### config.mk
export PLATFORM = ihp-sg13g2
export DESIGN_NAME = systolic_result_drain
export DESIGN_NICKNAME = d
export VERILOG_FILES = /design/src/rtl/systolic_result_drain.sv
export SDC_FILE = /design/constraint.sdc
export NUM_CORES = 1
export LEC_CHECK = 0
export ABC_AREA = 1
export BUFFER_PORTS_ARGS = -buffer_cell sg13g2_buf_2
export CAP_MARGIN = 20
export CORE_MARGIN = 17
export CORE_UTILIZATION = 55
export CTS_BUF_LIST = sg13g2_buf_16
export DETAILED_ROUTE_END_ITERATION = 10
export GPL_TIMING_DRIVEN = 0
export PLACE_DENSITY = 0.91
export SLEW_MARGIN = 15
export SYNTH_ARGS = -nofsm -noshare
export SYNTH_HDL_FRONTEND = slang
export SYNTH_SLANG_ARGS = --single-unit
### constraint.sdc
create_clock -name clk -period 5.31 [get_ports clk]
set_input_delay 0.531 -clock clk [delete_from_list [all_inputs] [get_ports clk]]
set_output_delay 0.531 -clock clk [all_outputs]
set_load 0.02 [all_outputs]
### src/rtl/systolic_result_drain.sv
// Snapshots the systolic array result vector when compute_done rises and
// streams it column-major over a valid/ready handshake, one word per cycle.
module systolic_result_drain #(
  parameter int out_word_size = 24,
  parameter int num_row = 4,
  parameter int num_col = 2,
  localparam int NW = num_row * num_col,
  localparam int IW = (NW > 1) ? $clog2(NW) : 1
) (
  input  logic                        clk,
  input  logic                        reset,
  input  logic                        compute_done,
  input  logic [out_word_size*NW-1:0] pe_register_vals,
  output logic [out_word_size-1:0]    out_data,
  output logic                        out_valid,
  input  logic                        out_ready,
  output logic [IW-1:0]               out_index,
  output logic                        out_last,
  output logic                        busy,
  output logic                        overrun,
  output logic [out_word_size-1:0]    frame_count
);

  localparam logic [0:0] IDLE  = 1'b0;
  localparam logic [0:0] DRAIN = 1'b1;
  localparam logic [IW-1:0] LAST = IW'(NW - 1);

  logic [0:0]               state;
  logic                     done_q;
  logic [out_word_size-1:0] snap [NW];
  logic [IW-1:0]            p;
  logic [IW-1:0]            flat;
  logic                     start;
  logic                     hs;
  logic                     fin;

  assign start = compute_done & ~done_q;
  assign hs    = (state == DRAIN) & out_ready;
  assign fin   = hs & (p == LAST);

  // Column-major walk: row index cycles fastest through the row-major snapshot.
  always_comb begin
    flat = IW'(((int'(p) % num_row) * num_col) + (int'(p) / num_row));
  end

  assign out_valid = (state == DRAIN);
  assign busy      = (state == DRAIN);
  assign out_index = p;
  assign out_data  = snap[flat];
  assign out_last  = out_valid & (p == LAST);

  always_ff @(posedge clk or posedge reset) begin
    if (reset) begin
      state       <= IDLE;
      done_q      <= 1'b0;
      p           <= '0;
      overrun     <= 1'b0;
      frame_count <= '0;
      for (int k = 0; k < NW; k++) begin
        snap[k] <= '0;
      end
    end else begin
      done_q <= compute_done;
      if (fin) begin
        frame_count <= frame_count + out_word_size'(1);
      end
      if (start & (state == DRAIN) & ~fin) begin
        overrun <= 1'b1;
      end
      // A start on the final handshake chains straight into the next frame.
      if (start & ((state == IDLE) | fin)) begin
        for (int k = 0; k < NW; k++) begin
          snap[k] <= pe_register_vals[(NW-1-k)*out_word_size +: out_word_size];
        end
        p     <= '0;
        state <= DRAIN;
      end else if (fin) begin
        state <= IDLE;
      end else if (hs) begin
        p <= p + IW'(1);
      end
    end
  end

endmodule

* Word level (Yosys, flattened, before mapping)
Cells that the tools add are included.
** Cells by class
- Bitwise gates (word level) :: 12
- Equal/unequal tests :: 2
- Reduce and logical (&&, ||, !) cells :: 3
- $add $sub $neg :: 3
- Multiplexer cells :: 8
- Order comparisons :: 1
** Operators with widths (number)
- binary-select mux 24 bit (select 3 bit) :: 1
- 2-to-1 mux 24 bit :: 2
- adder 24 x 1 -> 24 bit (second input constant) :: 1
- 2-to-1 mux 3 bit :: 3
- AND 1 bit :: 7
- >= comparator 4 bit (second input constant) :: 1
- inverter 3 -> 4 bit :: 1
- nonzero test 2 bit :: 2
- adder 3 x 1 -> 3 bit :: 1
- adder 3 x 1 -> 3 bit (second input constant) :: 1
- == test 3 bit (second input constant) :: 1
- inverter 1 bit :: 3
- 2-to-1 mux 1 bit :: 2
- inequality test 2 x 1 -> 1 bit (second input constant) :: 1
- AND reduction 2 bit :: 1
- OR 1 bit :: 1
** Word-level totals
- Input port bits :: 196
- Output and inout bits :: 55
- Word-level logic and storage cells :: 42
- Flip-flop bits (word level) :: 222

* Longest topological paths before layout
Gate-level depths: netlist of run 1.
- Word-level depth :: 6
- Gate-level depth with buffers :: 11
- Gate-level depth less buffers :: 9

* Least setup slack after synthesis of run 1
Ideal clock, no wire load.
- Path kind :: register to output
- Start point :: register p[1] (netlist: out_index[1])
- End point :: output out_data[10]
- Data arrival time :: 1.076 ns
- Buffers on the path :: 4
- Slack :: 3.703 ns
- Cell stages (with the launch flop) :: 7
- Cell sequence :: dfrbpq_1 -> buf_4 -> buf_1 -> buf_1 -> buf_1 -> o21ai_1 -> a22oi_1
** On the way
- Cells in the longest elaborated chain, start to end :: 5
** Ends and longest elaborated chain
- start, declared :: line 31 : logic [IW-1:0] p;
- start signal, assigned :: line 80 : p <= p + IW'(1);
- adder 3 x 1 -> 3 bit :: line 43 : flat = IW'(((int'(p) % num_row) * num_col) + (int'(p) / num_row));
- inverter 3 -> 4 bit (not written as such) :: line 49 : assign out_data = snap[flat];
- binary-select mux 24 bit (select 3 bit) :: line 49
- 2-to-1 mux 24 bit (not written as such) (2 in a row) :: line 49
- end, declared :: line 14 : output logic [out_word_size-1:0] out_data,
No other way between the ends. The select of a mux whose other input is x is not followed.

* Final worst setup path of run 1
- Start point :: register p[1] (netlist: out_index[1])
- End point :: output out_data[20]
The elaborated chain is that of the path after synthesis.

==> insert_results.sql, run 1 <==
INSERT INTO impl_metrics (metric_group, metric, value, unit) VALUES
('outcome', 'status', 'finished, final reports clean', ''),
('synthesis', 'mappedNetlistArea', '18720', 'um^2'),
('placed_design', 'placed_standard_cell_area', '21770', 'um^2'),
('floorplanning', 'die_h', '218.5', 'um'),
('sta', 'worst-slew-pin-transition', '0.4442', 'ns'),
('pwr', 'power.clock.fraction', '19.8', '%'),
('setup_path', 'worstSetupEndpointType', 'output pin', ''),
('setup_path', 'highest_fanout_seen_on_the_critical_path', '8', ''),
('sta', 'rsz0062_at_grt', 'false', ''),
('detailed_routing', 'drt-initial-drc-count', '664', ''),
('detailed_routing', 'antenna_left', '0', ''),
('finish', 'proportion_of_layout_cells_with_a_drive_suffix_above_1', '22.74', '%'),
('hold_path', 'min_from', 'overrun', ''),
('grt', 'grt_first_pass_wirelength', '72.02', 'mm'),
('sta', 'drv_fanout', '0', ''),
('setup_path', 'worstReg2RegEnd', 'snap[189]', ''),
('synthesis', 'synth_comb_area_leader', 'compound AO/OA/AOI/OAI gates', ''),
('setup_path', 'peak_per_stage_delay_on_the_critical_path', '0.23', 'ns'),
('clock_network', 'clkSlewWorstSetupHoldPaths', '0.03', 'ns'),
('placed_design', 'dpl.hpwl', '40.63', 'mm'),
('grt', 'grt.overflow.total', '0', ''),
('pwr', 'vdd.ir_drop.worst', '6.508', 'mV'),
('detailed_routing', 'dr.pass1.iters', '5', ''),
('finish', 'finalNetCount', '1635', ''),
('clock_network', 'cts-buffers-inserted', '33', ''),
('pwr', 'combPwrFrac', '30.4', '%'),
('synthesis', 'synth_seq_cells', '222', ''),
('synthesis', 'ys_warn_count', '1', ''),
('synthesis', 'synthMuxAreaShare', '9.595', '%'),
('setup_path', 'worst-path-buf-inv', '8', ''),
('synthesis', 'synth.net_count', '1243', ''),
('synthesis', 'synthDistinctLibCells', '25', ''),
('sta', 'period_share', '50.90', '%'),
('floorplanning', 'die_width', '218.5', 'um'),
('clock_network', 'cts_max_path_buffers', '3', ''),
('run', 'max-cap-violations', '0', ''),
('finish', 'multi_input_area', '6563', 'um^2'),
('setup_path', 'worst-r2r-cell-count', '13', ''),
('detailed_routing', 'wl', '49.29', 'mm'),
('synthesis', 'synth-compound-area-share', '14.87', '%'),
('finish', 'register_area', '10880', 'um^2'),
('floorplanning', 'initial_utilization', '56.13', '%'),
('setup_path', 'critical_path.top_delay_family', 'buffers and inverters', ''),
('finish', 'syn2layout_area_growth', '24.30', '%'),
('sta', 'clock.fmax', '0.3700', 'GHz'),
('clock_network', 'h-tree-depth', '2', ''),
('sta', 'final_setup_viols', '0', ''),
('setup_path', 'cells_along_the_critical_path', 'buf_4 -> buf_1 -> buf_1 -> buf_1 -> buf_1 -> buf_1 -> buf_1 -> o21ai_1 -> a22oi_1 -> buf_2', ''),
('detailed_routing', 'drc', '0', ''),
('pwr', 'p_sw_share', '28.54', '%'),
('clock_network', 'clock_tree_from_tritoncts', 'built', ''),
('setup_path', 'worst-endpoint-required', '4.78', 'ns'),
('sta', 'timing_max_transition_violations_final', '0', ''),
('pwr', 'power_report.internal_total', '4.991', 'mW'),
('clock_network', 'clk-insertion-delay-late', '0.25', 'ns'),
('floorplanning', 'floorplan.tapcells', '0', ''),
('clock_network', 'post_cts_resized', '0', ''),
('grt', 'grt_max_degree', '9', ''),
('finish', 'antennaDiodeCount', '0', ''),
('setup_path', 'critPathMostFrequentCell', 'sg13g2_buf_1', ''),
('detailed_routing', 'num_vias', '9335', ''),
('setup_path', 'setup.worst_path.class', 'reg2out', ''),
('grt', 'first_global_vias', '9448', ''),
('clock_network', 'tritoncts_num_sinks', '222', ''),
('detailed_routing', 'routedWlPerCell', '34.28', 'um'),
('floorplanning', 'ios', '251', ''),
('pwr', 'power_frac_seq', '49.7', '%'),
('setup_path', 'rr_startpoint', 'out_index[2]', ''),
('grt', 'number_of_antenna_violations_at_the_first_check_in_global_routing', '0', ''),
('detailed_routing', 'routed_via_density', '6.492', ''),
('placed_design', 'detailedPlace.worstSlack', '2.747', 'ns');
## power by group through the flow
stage / Clock, mW / Combinational, mW / Sequential, mW
floorplan: 0 / 1.26 / 3.45
global placement: 0 / 1.91 / 3.51
detailed placement: 0 / 2.08 / 3.49
CTS: 1.38 / 2.10 / 3.47
global route: 1.44 / 2.30 / 3.52
finish: 1.38 / 2.13 / 3.47
## layout make-up
| class | instances | area share (%) |
|---|---|---|
| buffer | 73 | 2.830 |
| clock buffer | 33 | 6.432 |
| clock inverter | 1 | 0.03119 |
| multi-input combinational | 637 | 28.20 |
| inverter | 115 | 2.690 |
| sequential | 222 | 46.73 |
| timing repair buffer | 357 | 13.08 |
## how the worst max path moves through the flow
stage / cells past startpoint / from / end / slack [ns]
after floorplan: 1 / reset / busy / 0.81
after global placement: 2 / reset / snap[61] / -0.49
after detailed placement: 13 / out_ready / snap[189] / 2.75
after CTS: 10 / out_index[1] / out_data[20] / 2.63
after global routing: 10 / out_index[1] / out_data[20] / 2.50
final: 10 / out_index[1] / out_data[20] / 2.61
## cell usage in the layout (no fill, tap or decap)
cell	count
sg13g2_buf_2	276
sg13g2_nand2b_1	24
sg13g2_nand4_1	4
sg13g2_inv_1	115
sg13g2_inv_2	1
sg13g2_buf_8	1
sg13g2_nand2_1	64
sg13g2_buf_1	144
sg13g2_nor2b_2	1
sg13g2_nor2_2	2
sg13g2_nor3_2	2
sg13g2_a21oi_1	174
sg13g2_buf_16	33
sg13g2_a221oi_1	1
sg13g2_mux2_1	99
sg13g2_nor3_1	4
sg13g2_buf_4	9
sg13g2_nor2b_1	9
sg13g2_xnor2_1	8
sg13g2_a22oi_1	47
sg13g2_nand3_1	8
sg13g2_o21ai_1	75
sg13g2_and3_1	2
sg13g2_dfrbpq_1	222
sg13g2_nor2_1	107
sg13g2_nand2_2	2
sg13g2_xor2_1	4
## cell families (layout without fill, tap and decap cells)
family / Yosys count / count (layout)
AOI/OAI and AO/OA: 297 / 297
xor gates and xnor gates: 12 / 12
buffers and inverters: 188 / 579
DFF: 222 / 222
muxes: 99 / 99
and+or+nand+nor: 229 / 229
## worst register-to-register path, stage by stage, from the launching register on
cell and delay, ns:
sg13g2_dfrbpq_1 0.18, sg13g2_buf_2 0.12, sg13g2_nand2_1 0.06, sg13g2_inv_1 0.07, sg13g2_nand2_2 0.12, sg13g2_nand2_2 0.08
sg13g2_nand2_1 0.05, sg13g2_buf_4 0.09, sg13g2_buf_1 0.27, sg13g2_buf_4 0.20, sg13g2_buf_1 0.26, sg13g2_buf_4 0.21
sg13g2_buf_1 0.25, sg13g2_mux2_1 0.24
## metal layers
layer | share of wire, % | GRT usage [%] | routed length [um]
Metal2 | 48 | 32.48 | 23710
Metal5 | 0.0061 | 0 | 3
Metal3 | 43 | 20.61 | 21420
Metal4 | 8.4 | 1.959 | 4163
## state kept, by name, indices dropped and copies added, names as in the netlist
name / cells
busy: 1
done_q: 1
frame_count: 24
out_index: 3
overrun: 1
snap: 192
## synth_stat cells (8+ instances only)
cell,n,area share (%)
sg13g2_nor2b_1,9,0.44
sg13g2_buf_4,9,0.70
sg13g2_xnor2_1,8,0.62
sg13g2_nand2_1,64,2.5
sg13g2_nand3_1,8,0.39
sg13g2_o21ai_1,75,3.6
sg13g2_inv_1,115,3.3
sg13g2_a21oi_1,174,8.4
sg13g2_dfrbpq_1,222,58
sg13g2_nand2b_1,24,1.2
sg13g2_buf_2,26,1.3
sg13g2_buf_1,37,1.4
sg13g2_nor2_1,107,4.1
sg13g2_mux2_1,99,9.6
sg13g2_a22oi_1,47,2.7
## per-stage QoR
stage | setup TNS [ns] | hold slack [ns] | total power, mW | instances
2_1_floorplan | 0 | 0.2691 | 4.715 | 1047
3_3_place_gp | -94.36 | 0.2737 | 5.412 | 1297
3_5_place_dp | 0 | 0.2795 | 5.565 | 1404
4_1_cts | 0 | 0.2862 | 6.956 | 1438
5_1_grt | 0 | 0.3041 | 7.253 | 1438
6_report | 0 | 0.2898 | 6.986 | 1438
(Power assumes the default switching activity.)
==> inputs of run 2 (changes only) <==
--- a/config.mk
+++ b/config.mk
@@ -5,15 +5,15 @@
 export SDC_FILE = /design/constraint.sdc
 export NUM_CORES = 1
 export LEC_CHECK = 0
-export ABC_AREA = 1
+export ABC_AREA = 0
 export BUFFER_PORTS_ARGS = -buffer_cell sg13g2_buf_2
 export CAP_MARGIN = 20
 export CORE_MARGIN = 17
-export CORE_UTILIZATION = 55
+export CORE_UTILIZATION = 49
 export CTS_BUF_LIST = sg13g2_buf_16
 export DETAILED_ROUTE_END_ITERATION = 10
 export GPL_TIMING_DRIVEN = 0
-export PLACE_DENSITY = 0.91
+export PLACE_DENSITY = 0.86
 export SLEW_MARGIN = 15
 export SYNTH_ARGS = -nofsm -noshare
 export SYNTH_HDL_FRONTEND = slang
==> constraint.sdc (replaced) <==
create_clock -name clk -period 2.3 [get_ports clk]
set_input_delay 0.23 -clock clk [delete_from_list [all_inputs] [get_ports clk]]
set_output_delay 0.23 -clock clk [all_outputs]
set_load 0.02 [all_outputs]
==> run 2 against run 1 <==
Against the previous run: flip-flop and latch count stayed put; utilization is 8.4 points lower; global-route usage fell by 2.8 points; via count decreased by 32%; setup slack got worse by 2.4 ns; synthesized cell count shrank 42%; first-iteration DRC count is 51% lower; sequential power rose by 140%; die area increased by 9.8%.
==> insert_results.sql, run 2 <==
INSERT INTO impl_metrics (metric_group, metric, value, unit) VALUES
('finish', 'syn2layout_area_growth', '23.40', '%'),
('sta', 'clock.fmax', '0.4776', 'GHz'),
('setup_path', 'worstSetupStartpoint', 'out_index[0]', ''),
('synthesis', 'yosys-top-cells-area', 'sg13g2_dfrbpq_1, sg13g2_mux2_1, sg13g2_mux4_1', ''),
('finish', 'layout.cells.most_common', 'sg13g2_buf_2', ''),
('setup_path', 'worstReg2RegEnd', 'snap[111]', ''),
('sta', 'final_period_minus_worst_setup_slack', '2.094', 'ns'),
('synthesis', 'leading_register_cell_type_out_of_synthesis', 'sg13g2_dfrbpq_1', ''),
('setup_path', 'worst-path-buf-inv', '8', ''),
('detailed_routing', 'drt-initial-drc-count', '325', ''),
('grt', 'number_of_antenna_violations_at_the_first_check_in_global_routing', '0', ''),
('floorplanning', 'design.core.area', '37480', 'um^2'),
('finish', 'proportion_of_layout_cells_with_a_drive_suffix_above_1', '34.02', '%'),
('sta', 'timing.hold.ws', '0.07938', 'ns'),
('detailed_routing', 'wl', '42.36', 'mm'),
('sta', 'worst-slew-pin-transition', '0.5240', 'ns'),
('sta', 'finalHoldViolCount', '0', ''),
('setup_path', 'worst_ep_arrival_time', '2.22', 'ns'),
('placed_design', 'io_buffer_count', '250', ''),
('floorplanning', 'dieArea', '52440', 'um^2'),
('pwr', 'vdd.ir_drop.worst', '7.710', 'mV'),
('finish', 'final_design_utilization', '61.35', '%'),
('pwr', 'power.leakage', '1125', 'nW'),
('floorplanning', 'initial_utilization', '49.71', '%'),
('setup_path', 'rr_startpoint', 'out_index[0]', ''),
('floorplanning', 'placementRows', '51', ''),
('synthesis', 'synthDistinctLibCells', '25', ''),
('setup_path', 'worst_setup_path_endpoint', 'snap[111]', ''),
('clock_network', 'cts_max_path_buffers', '3', ''),
('synthesis', 'ys_warn_count', '1', ''),
('synthesis', 'syn_avg_cell_area', '30.49', 'um^2'),
('synthesis', 'post-synth-top-count-cell', 'sg13g2_dfrbpq_1', ''),
('synthesis', 'mappedNetlistArea', '18630', 'um^2'),
('clock_network', 'clock_tree.root_cell', 'sg13g2_buf_16', ''),
('detailed_routing', 'num_vias', '6305', ''),
('grt', 'grt_max_degree', '9', ''),
('clock_network', 'clock_tree_from_tritoncts', 'built', ''),
('setup_path', 'critPathSlowestCell', 'sg13g2_mux2_1', ''),
('setup_path', 'cells_along_the_critical_path', 'buf_8 -> buf_1 -> nand3_1 -> buf_4 -> o21ai_1 -> nor2b_2 -> buf_8 -> buf_16 -> buf_4 -> buf_16 -> buf_2 -> mux2_1', ''),
('sta', 'slew-limit-headroom', '79.10', '%'),
('setup_path', 'timing.critical_path.depth', '12', ''),
('finish', 'antennaDiodeCount', '0', ''),
('finish', 'final_design_area_no_fill', '22990', 'um^2'),
('detailed_routing', 'antenna_left', '0', ''),
('sta', 'timing_max_transition_violations_final', '0', ''),
('sta', 'period_share', '91.03', '%'),
('detailed_routing', 'routed_via_density', '6.500', ''),
('pwr', 'power.density_cell_area', '715.0', 'nW/um^2'),
('floorplanning', 'floorplan.tapcells', '0', ''),
('synthesis', 'synth.net_count', '807', ''),
('setup_path', 'critical_path.top_delay_family', 'buffers and inverters', ''),
('detailed_routing', 'dr.pass1.iters', '4', ''),
('synthesis', 'synth_area_leader_cell', 'sg13g2_dfrbpq_1', ''),
('clock_network', 'post_cts_resized', '9', ''),
('floorplanning', 'die_width', '229.0', 'um'),
('floorplanning', 'ios', '251', ''),
('clock_network', 'h-tree-depth', '2', ''),
('setup_path', 'worstSetupEndpointType', 'flop', ''),
('synthesis', 'synth_seq_cells', '222', ''),
('setup_path', 'worst-r2r-cell-count', '12', ''),
('synthesis', 'netlist_top_cells_count', 'sg13g2_dfrbpq_1, sg13g2_mux2_1, sg13g2_mux4_1', ''),
('floorplanning', 'die_h', '229.0', 'um'),
('hold_path', 'hold_class', 'in2reg', ''),
('sta', 'final_setup_viols', '0', ''),
('outcome', 'status', 'finished, final reports clean', ''),
('synthesis', 'netlist.area_leader.share', '58.38', '%'),
('clock_network', 'tritoncts_num_sinks', '222', ''),
('setup_path', 'setup.worst_path.class', 'reg2reg', ''),
('setup_path', 'critical_path.startpoint_type', 'flop', ''),
('clock_network', 'cts-buffers-inserted', '33', ''),
('grt', 'grt_usage', '10.54', '%'),
('finish', 'mostFrequentLayoutCells', 'sg13g2_buf_2, sg13g2_dfrbpq_1, sg13g2_mux2_1', ''),
('setup_path', 'ff2ff_setup_slack', '0.21', 'ns'),
('setup_path', 'worst-endpoint-required', '2.43', 'ns'),
('setup_path', 'highest_fanout_seen_on_the_critical_path', '8', ''),
('sta', 'drv_fanout', '0', ''),
('sta', 'rsz0062_at_grt', 'false', ''),
('finish', 'finalNetCount', '1167', ''),
('placed_design', 'place.gp.congestion', '0.5630', ''),
('clock_network', 'ctsHoldBuffers', '0', ''),
('setup_path', 'peak_per_stage_delay_on_the_critical_path', '0.21', 'ns'),
('sta', 'fin_worst_skew', '0.006662', 'ns'),
('clock_network', 'clk-insertion-delay-late', '0.25', 'ns'),
('synthesis', 'post_synth_inst_count', '611', ''),
('sta', 'finalSetupTns', '0', 'ns'),
('finish', 'largest_reg_flops', '192', ''),
('detailed_routing', 'routedWlPerCell', '43.67', 'um'),
('run', 'max-cap-violations', '0', ''),
('grt', 'first_global_vias', '7249', ''),
('placed_design', 'placed_standard_cell_area', '21450', 'um^2'),
('grt', 'grt_first_pass_wirelength', '61.08', 'mm'),
('placed_design', 'dpl.hpwl', '33.76', 'mm'),
('detailed_routing', 'drc', '0', ''),
('finish', 'max_flop_register', 'snap', ''),
('synthesis', 'synth_seq_area_share', '58.38', '%'),
('grt', 'grt.overflow.total', '0', ''),
('clock_network', 'clkSlewWorstSetupHoldPaths', '0.03', 'ns'),
('clock_network', 'cts_setup_buffers', '0', '');
[run 2: cell count changes after synthesis, moves of 23 or more]
cell and delta:
sg13g2_a21oi_1 -171, sg13g2_a22oi_1 -47, sg13g2_buf_2 -26, sg13g2_inv_1 -109, sg13g2_mux2_1 +118, sg13g2_mux4_1 +48, sg13g2_nand2_1 -58, sg13g2_nand2b_1 -23
sg13g2_nor2_1 -102, sg13g2_o21ai_1 -73
[run 2: per-stage QoR]
stage          setup slack [ns]  power, mW  std cells
2_1_floorplan            0.8863      11.69        611
3_3_place_gp             0.3553      13.03        861
3_5_place_dp            -0.2944      13.27        936
4_1_cts                 0.02908      16.48        970
5_1_grt                 0.01164      17.03        970
6_report                 0.2063      16.44        970
[run 2: where the power goes]
part | internal, mW | switching [mW]
clock network | 2.09 | 1.11
registers | 7.62 | 0.617
logic | 3.02 | 1.99
total | 12.7 | 3.71
[run 2: worst register-to-register path: stages, from the launching register on]
cell and delay [ns]:
sg13g2_dfrbpq_1 0.20, sg13g2_buf_8 0.09, sg13g2_buf_1 0.19, sg13g2_nand3_1 0.13
sg13g2_buf_4 0.11, sg13g2_o21ai_1 0.15, sg13g2_nor2b_2 0.18, sg13g2_buf_8 0.12
sg13g2_buf_16 0.08, sg13g2_buf_4 0.20, sg13g2_buf_16 0.13, sg13g2_buf_2 0.18
sg13g2_mux2_1 0.21
[run 2: worst min-delay path by stage]
stage | startpoint | end | slack, ns | cells after the start
floorplan | compute_done | done_q | 0.26 | 0
global placement | frame_count[23] | frame_count[23] | 0.27 | 1
detailed placement | frame_count[23] | frame_count[23] | 0.27 | 1
CTS | compute_done | done_q | 0.05 | 1
global route | compute_done | done_q | 0.05 | 1
finish | compute_done | done_q | 0.08 | 1
[run 2: logic make-up (layout without fill, tap and decap cells)]
family / after synthesis / in the layout / share of synthesized area [%]
and+or+nand+nor: 47 / 47 / 2.493
AOI/OAI and AO/OA: 5 / 5 / 0.2435
muxes: 265 / 265 / 30.95
DFF: 222 / 222 / 58.38
buffers and inverters: 48 / 407 / 6.067
xor gates and xnor gates: 24 / 24 / 1.870
[run 2: final cells by class]
cell class                      count  area [um^2]
Clock inverter                      1        7.258
Sequential cell                   222        10880
Inverter                            6        38.10
Multi-Input combinational cell    341         6624
Buffer                             42         1098
Fill cell                        1705        14490
Timing Repair Buffer              325         2850
Clock buffer                       33         1497
[run 2: per-layer routing]
layer | vias up | share of wire, % | routed length (um) | GRT usage, %
Metal5 | - | 0 | 0 | 0
Metal4 | 0 | 1.0 | 436 | 0.03328
Metal3 | 63 | 47 | 19730 | 17.65
Metal2 | 3015 | 52 | 22190 | 25.21
Metal1 | 3227 | - | - | -
==> inputs of run 3 (changes only) <==
--- a/config.mk
+++ b/config.mk
@@ -8,12 +8,13 @@
 export ABC_AREA = 0
 export BUFFER_PORTS_ARGS = -buffer_cell sg13g2_buf_2
 export CAP_MARGIN = 20
+export CORE_ASPECT_RATIO = 0.9
 export CORE_MARGIN = 17
-export CORE_UTILIZATION = 49
+export CORE_UTILIZATION = 55
 export CTS_BUF_LIST = sg13g2_buf_16
 export DETAILED_ROUTE_END_ITERATION = 10
 export GPL_TIMING_DRIVEN = 0
-export PLACE_DENSITY = 0.86
+export PLACE_DENSITY = 0.91
 export SLEW_MARGIN = 15
 export SYNTH_ARGS = -nofsm -noshare
 export SYNTH_HDL_FRONTEND = slang
==> constraint.sdc (replaced) <==
create_clock -name clk -period 2.15 [get_ports clk]
set_input_delay 0.215 -clock clk [delete_from_list [all_inputs] [get_ports clk]]
set_output_delay 0.215 -clock clk [all_outputs]
set_load 0.02 [all_outputs]
==> run 3 against run 2 <==
Against the previous run: first-iteration DRC count is 21% lower; sequential power is 7.2% higher; clock power is 6.6% higher; utilization is 8.6 points higher; final cell count stayed put; critical path depth stayed put; final area is 0.17% higher; total power is 6.8% higher; sequential share of layout area is 0.078 points lower; non-clock buffer count stayed put; via count is 1.3% higher; die area is 9.3% lower.
==> insert_results.sql, run 3 (same netlist as run 2, synthesis figures left out) <==
INSERT INTO impl_metrics (metric_group, metric, value, unit) VALUES
('detailed_routing', 'routedWlPerCell', '42.09', 'um'),
('setup_path', 'worst_setup_path_endpoint', 'snap[185]', ''),
('setup_path', 'critical_path.startpoint_type', 'flop', ''),
('run', 'max-cap-violations', '0', ''),
('sta', 'finalSetupTns', '0', 'ns'),
('grt', 'grt_max_degree', '9', ''),
('finish', 'finalNetCount', '1167', ''),
('sta', 'clock.fmax', '0.4912', 'GHz'),
('sta', 'period_share', '94.70', '%'),
('setup_path', 'worst-r2r-cell-count', '12', ''),
('clock_network', 'cts-buffers-inserted', '33', ''),
('floorplanning', 'dieArea', '47560', 'um^2'),
('sta', 'timing.hold.ws', '0.06727', 'ns'),
('placed_design', 'io_buffer_count', '250', ''),
('pwr', 'power.leakage', '851.0', 'nW'),
('sta', 'finalHoldViolCount', '0', ''),
('setup_path', 'worstSetupEndpointType', 'flop', ''),
('pwr', 'report.power.total', '17.56', 'mW'),
('pwr', 'vdd.ir_drop.worst', '8.822', 'mV'),
('sta', 'final_period_minus_worst_setup_slack', '2.036', 'ns'),
('clock_network', 'ctsHoldBuffers', '0', ''),
('hold_path', 'min_from', 'compute_done', ''),
('sta', 'drv_fanout', '0', ''),
('detailed_routing', 'dr.pass1.iters', '5', ''),
('setup_path', 'ff2ff_setup_slack', '0.11', 'ns'),
('detailed_routing', 'wl', '40.83', 'mm'),
('floorplanning', 'die_h', '208.6', 'um'),
('grt', 'grt_usage', '11.12', '%'),
('finish', 'final_design_area_no_fill', '23030', 'um^2'),
('clock_network', 'h-tree-depth', '2', ''),
('sta', 'setup_ws', '0.1141', 'ns'),
('floorplanning', 'ios', '251', ''),
('finish', 'proportion_of_layout_cells_with_a_drive_suffix_above_1', '34.12', '%'),
('detailed_routing', 'drc', '0', ''),
('clock_network', 'clk-insertion-delay-late', '0.25', 'ns'),
('clock_network', 'clkSlewWorstSetupHoldPaths', '0.02', 'ns'),
('sta', 'timing_max_transition_violations_final', '0', ''),
('detailed_routing', 'drt-initial-drc-count', '257', ''),
('setup_path', 'rr_startpoint', 'out_index[0]', ''),
('finish', 'largest_reg_flops', '192', ''),
('floorplanning', 'initial_utilization', '56.62', '%'),
('clock_network', 'tritoncts_num_sinks', '222', ''),
('setup_path', 'worstReg2RegEnd', 'snap[185]', ''),
('detailed_routing', 'num_vias', '6385', ''),
('finish', 'max_flop_register', 'snap', ''),
('sta', 'final_setup_viols', '0', ''),
('grt', 'grt_first_pass_wirelength', '58.67', 'mm'),
('detailed_routing', 'antenna_left', '0', ''),
('grt', 'grt.overflow.total', '0', ''),
('setup_path', 'worst_ep_arrival_time', '2.16', 'ns'),
('setup_path', 'setup.worst_path.class', 'reg2reg', ''),
('clock_network', 'clock_tree_from_tritoncts', 'built', ''),
('pwr', 'power.density_cell_area', '762.6', 'nW/um^2'),
('finish', 'layout.cells.most_common', 'sg13g2_buf_2', ''),
('finish', 'syn2layout_area_growth', '23.61', '%'),
('setup_path', 'highest_fanout_seen_on_the_critical_path', '8', ''),
('sta', 'slew-limit-headroom', '80.58', '%'),
('placed_design', 'place.gp.congestion', '0.5877', ''),
('finish', 'mostFrequentLayoutCells', 'sg13g2_buf_2, sg13g2_dfrbpq_1, sg13g2_mux2_1', ''),
('outcome', 'status', 'finished, final reports clean', ''),
('floorplanning', 'floorplan.tapcells', '0', ''),
('finish', 'fillCellCount', '1269', ''),
('clock_network', 'cts_max_path_buffers', '3', ''),
('placed_design', 'detailedPlace.worstSlack', '-0.6359', 'ns'),
('setup_path', 'worst-endpoint-required', '2.28', 'ns'),
('floorplanning', 'design.core.area', '32900', 'um^2'),
('placed_design', 'dpl.hpwl', '32.15', 'mm'),
('finish', 'antennaDiodeCount', '0', ''),
('grt', 'number_of_antenna_violations_at_the_first_check_in_global_routing', '0', ''),
('detailed_routing', 'routed_via_density', '6.582', ''),
('clock_network', 'clock_tree.root_cell', 'sg13g2_buf_16', ''),
('grt', 'first_global_vias', '7117', ''),
('floorplanning', 'die_width', '228', 'um'),
('placed_design', 'placed_standard_cell_area', '21440', 'um^2'),
('hold_path', 'hold_class', 'in2reg', ''),
('sta', 'worst-slew-pin-transition', '0.4869', 'ns'),
('setup_path', 'worstSetupStartpoint', 'out_index[0]', ''),
('sta', 'fin_worst_skew', '0.004929', 'ns'),
('floorplanning', 'placementRows', '45', '');
==> run 3: cell types whose count changed in the layout (fill, tap and decap cells not counted) <==
cell          change
sg13g2_buf_8      +1
sg13g2_buf_4      +4
sg13g2_buf_2      -4
sg13g2_buf_1      -1
==> run 3: what timing repair did <==
| action | 4_1_cts | 5_1_grt |
|---|---|---|
| gates resized for setup | 18 | 6 |
| endpoints found under the setup margin | 131 | 82 |
| setup buffers | 0 | 1 |
| pin swaps | 0 | 1 |
==> run 3: where the power goes <==
part	internal [mW]	switching [mW]
clock network	2.23	1.17
registers	8.15	0.677
logic	3.24	2.09
==> run 3: layer usage <==
metal	part of all wire, %	track usage, %	wire length (um)	vias to the layer above
Metal1	-	-	-	3226
Metal3	46	18.37	18780	101
Metal2	52	27.06	21340	3058
Metal4	1.7	0	703	0
Metal5	0	0	0	-
==> run 3: cell type report <==
| cell class | count | area (um^2) | area share (%) |
|---|---|---|---|
| flip-flops and latches | 222 | 10880 | 47.23 |
| inverters | 6 | 38.10 | 0.1655 |
| repair buffers | 325 | 2889 | 12.54 |
| clock buffers | 33 | 1497 | 6.500 |
| plain buffers | 42 | 1098 | 4.767 |
| multi-input cells | 341 | 6624 | 28.77 |
| clock inverters | 1 | 7.258 | 0.03152 |
==> run 3: worst min-delay path by stage <==
stage | slack, ns | cells past startpoint | endpoint
6_report | 0.07 | 1 | done_q
5_1_grt | 0.04 | 1 | done_q
4_1_cts | 0.04 | 1 | done_q
3_5_place_dp | 0.28 | 1 | frame_count[23]
3_3_place_gp | 0.27 | 1 | frame_count[23]
2_1_floorplan | 0.25 | 0 | done_q
==> run 3: stage by stage <==
step                util (%)  instances
floorplan                  -        611
global placement       63.53        861
detailed placement     65.16        935
CTS                    69.85        969
global route           69.99        970
finish                 69.99        970
==> run 3: critical path, stage by stage (launching register included) <==
cell and delay, ns:
sg13g2_dfrbpq_1 0.21, sg13g2_buf_8 0.09, sg13g2_buf_2 0.14, sg13g2_nand3_1 0.12
sg13g2_buf_4 0.12, sg13g2_o21ai_1 0.20, sg13g2_nor2b_2 0.18, sg13g2_buf_8 0.12
sg13g2_buf_16 0.08, sg13g2_buf_4 0.17, sg13g2_buf_16 0.11, sg13g2_buf_2 0.16
sg13g2_mux2_1 0.20
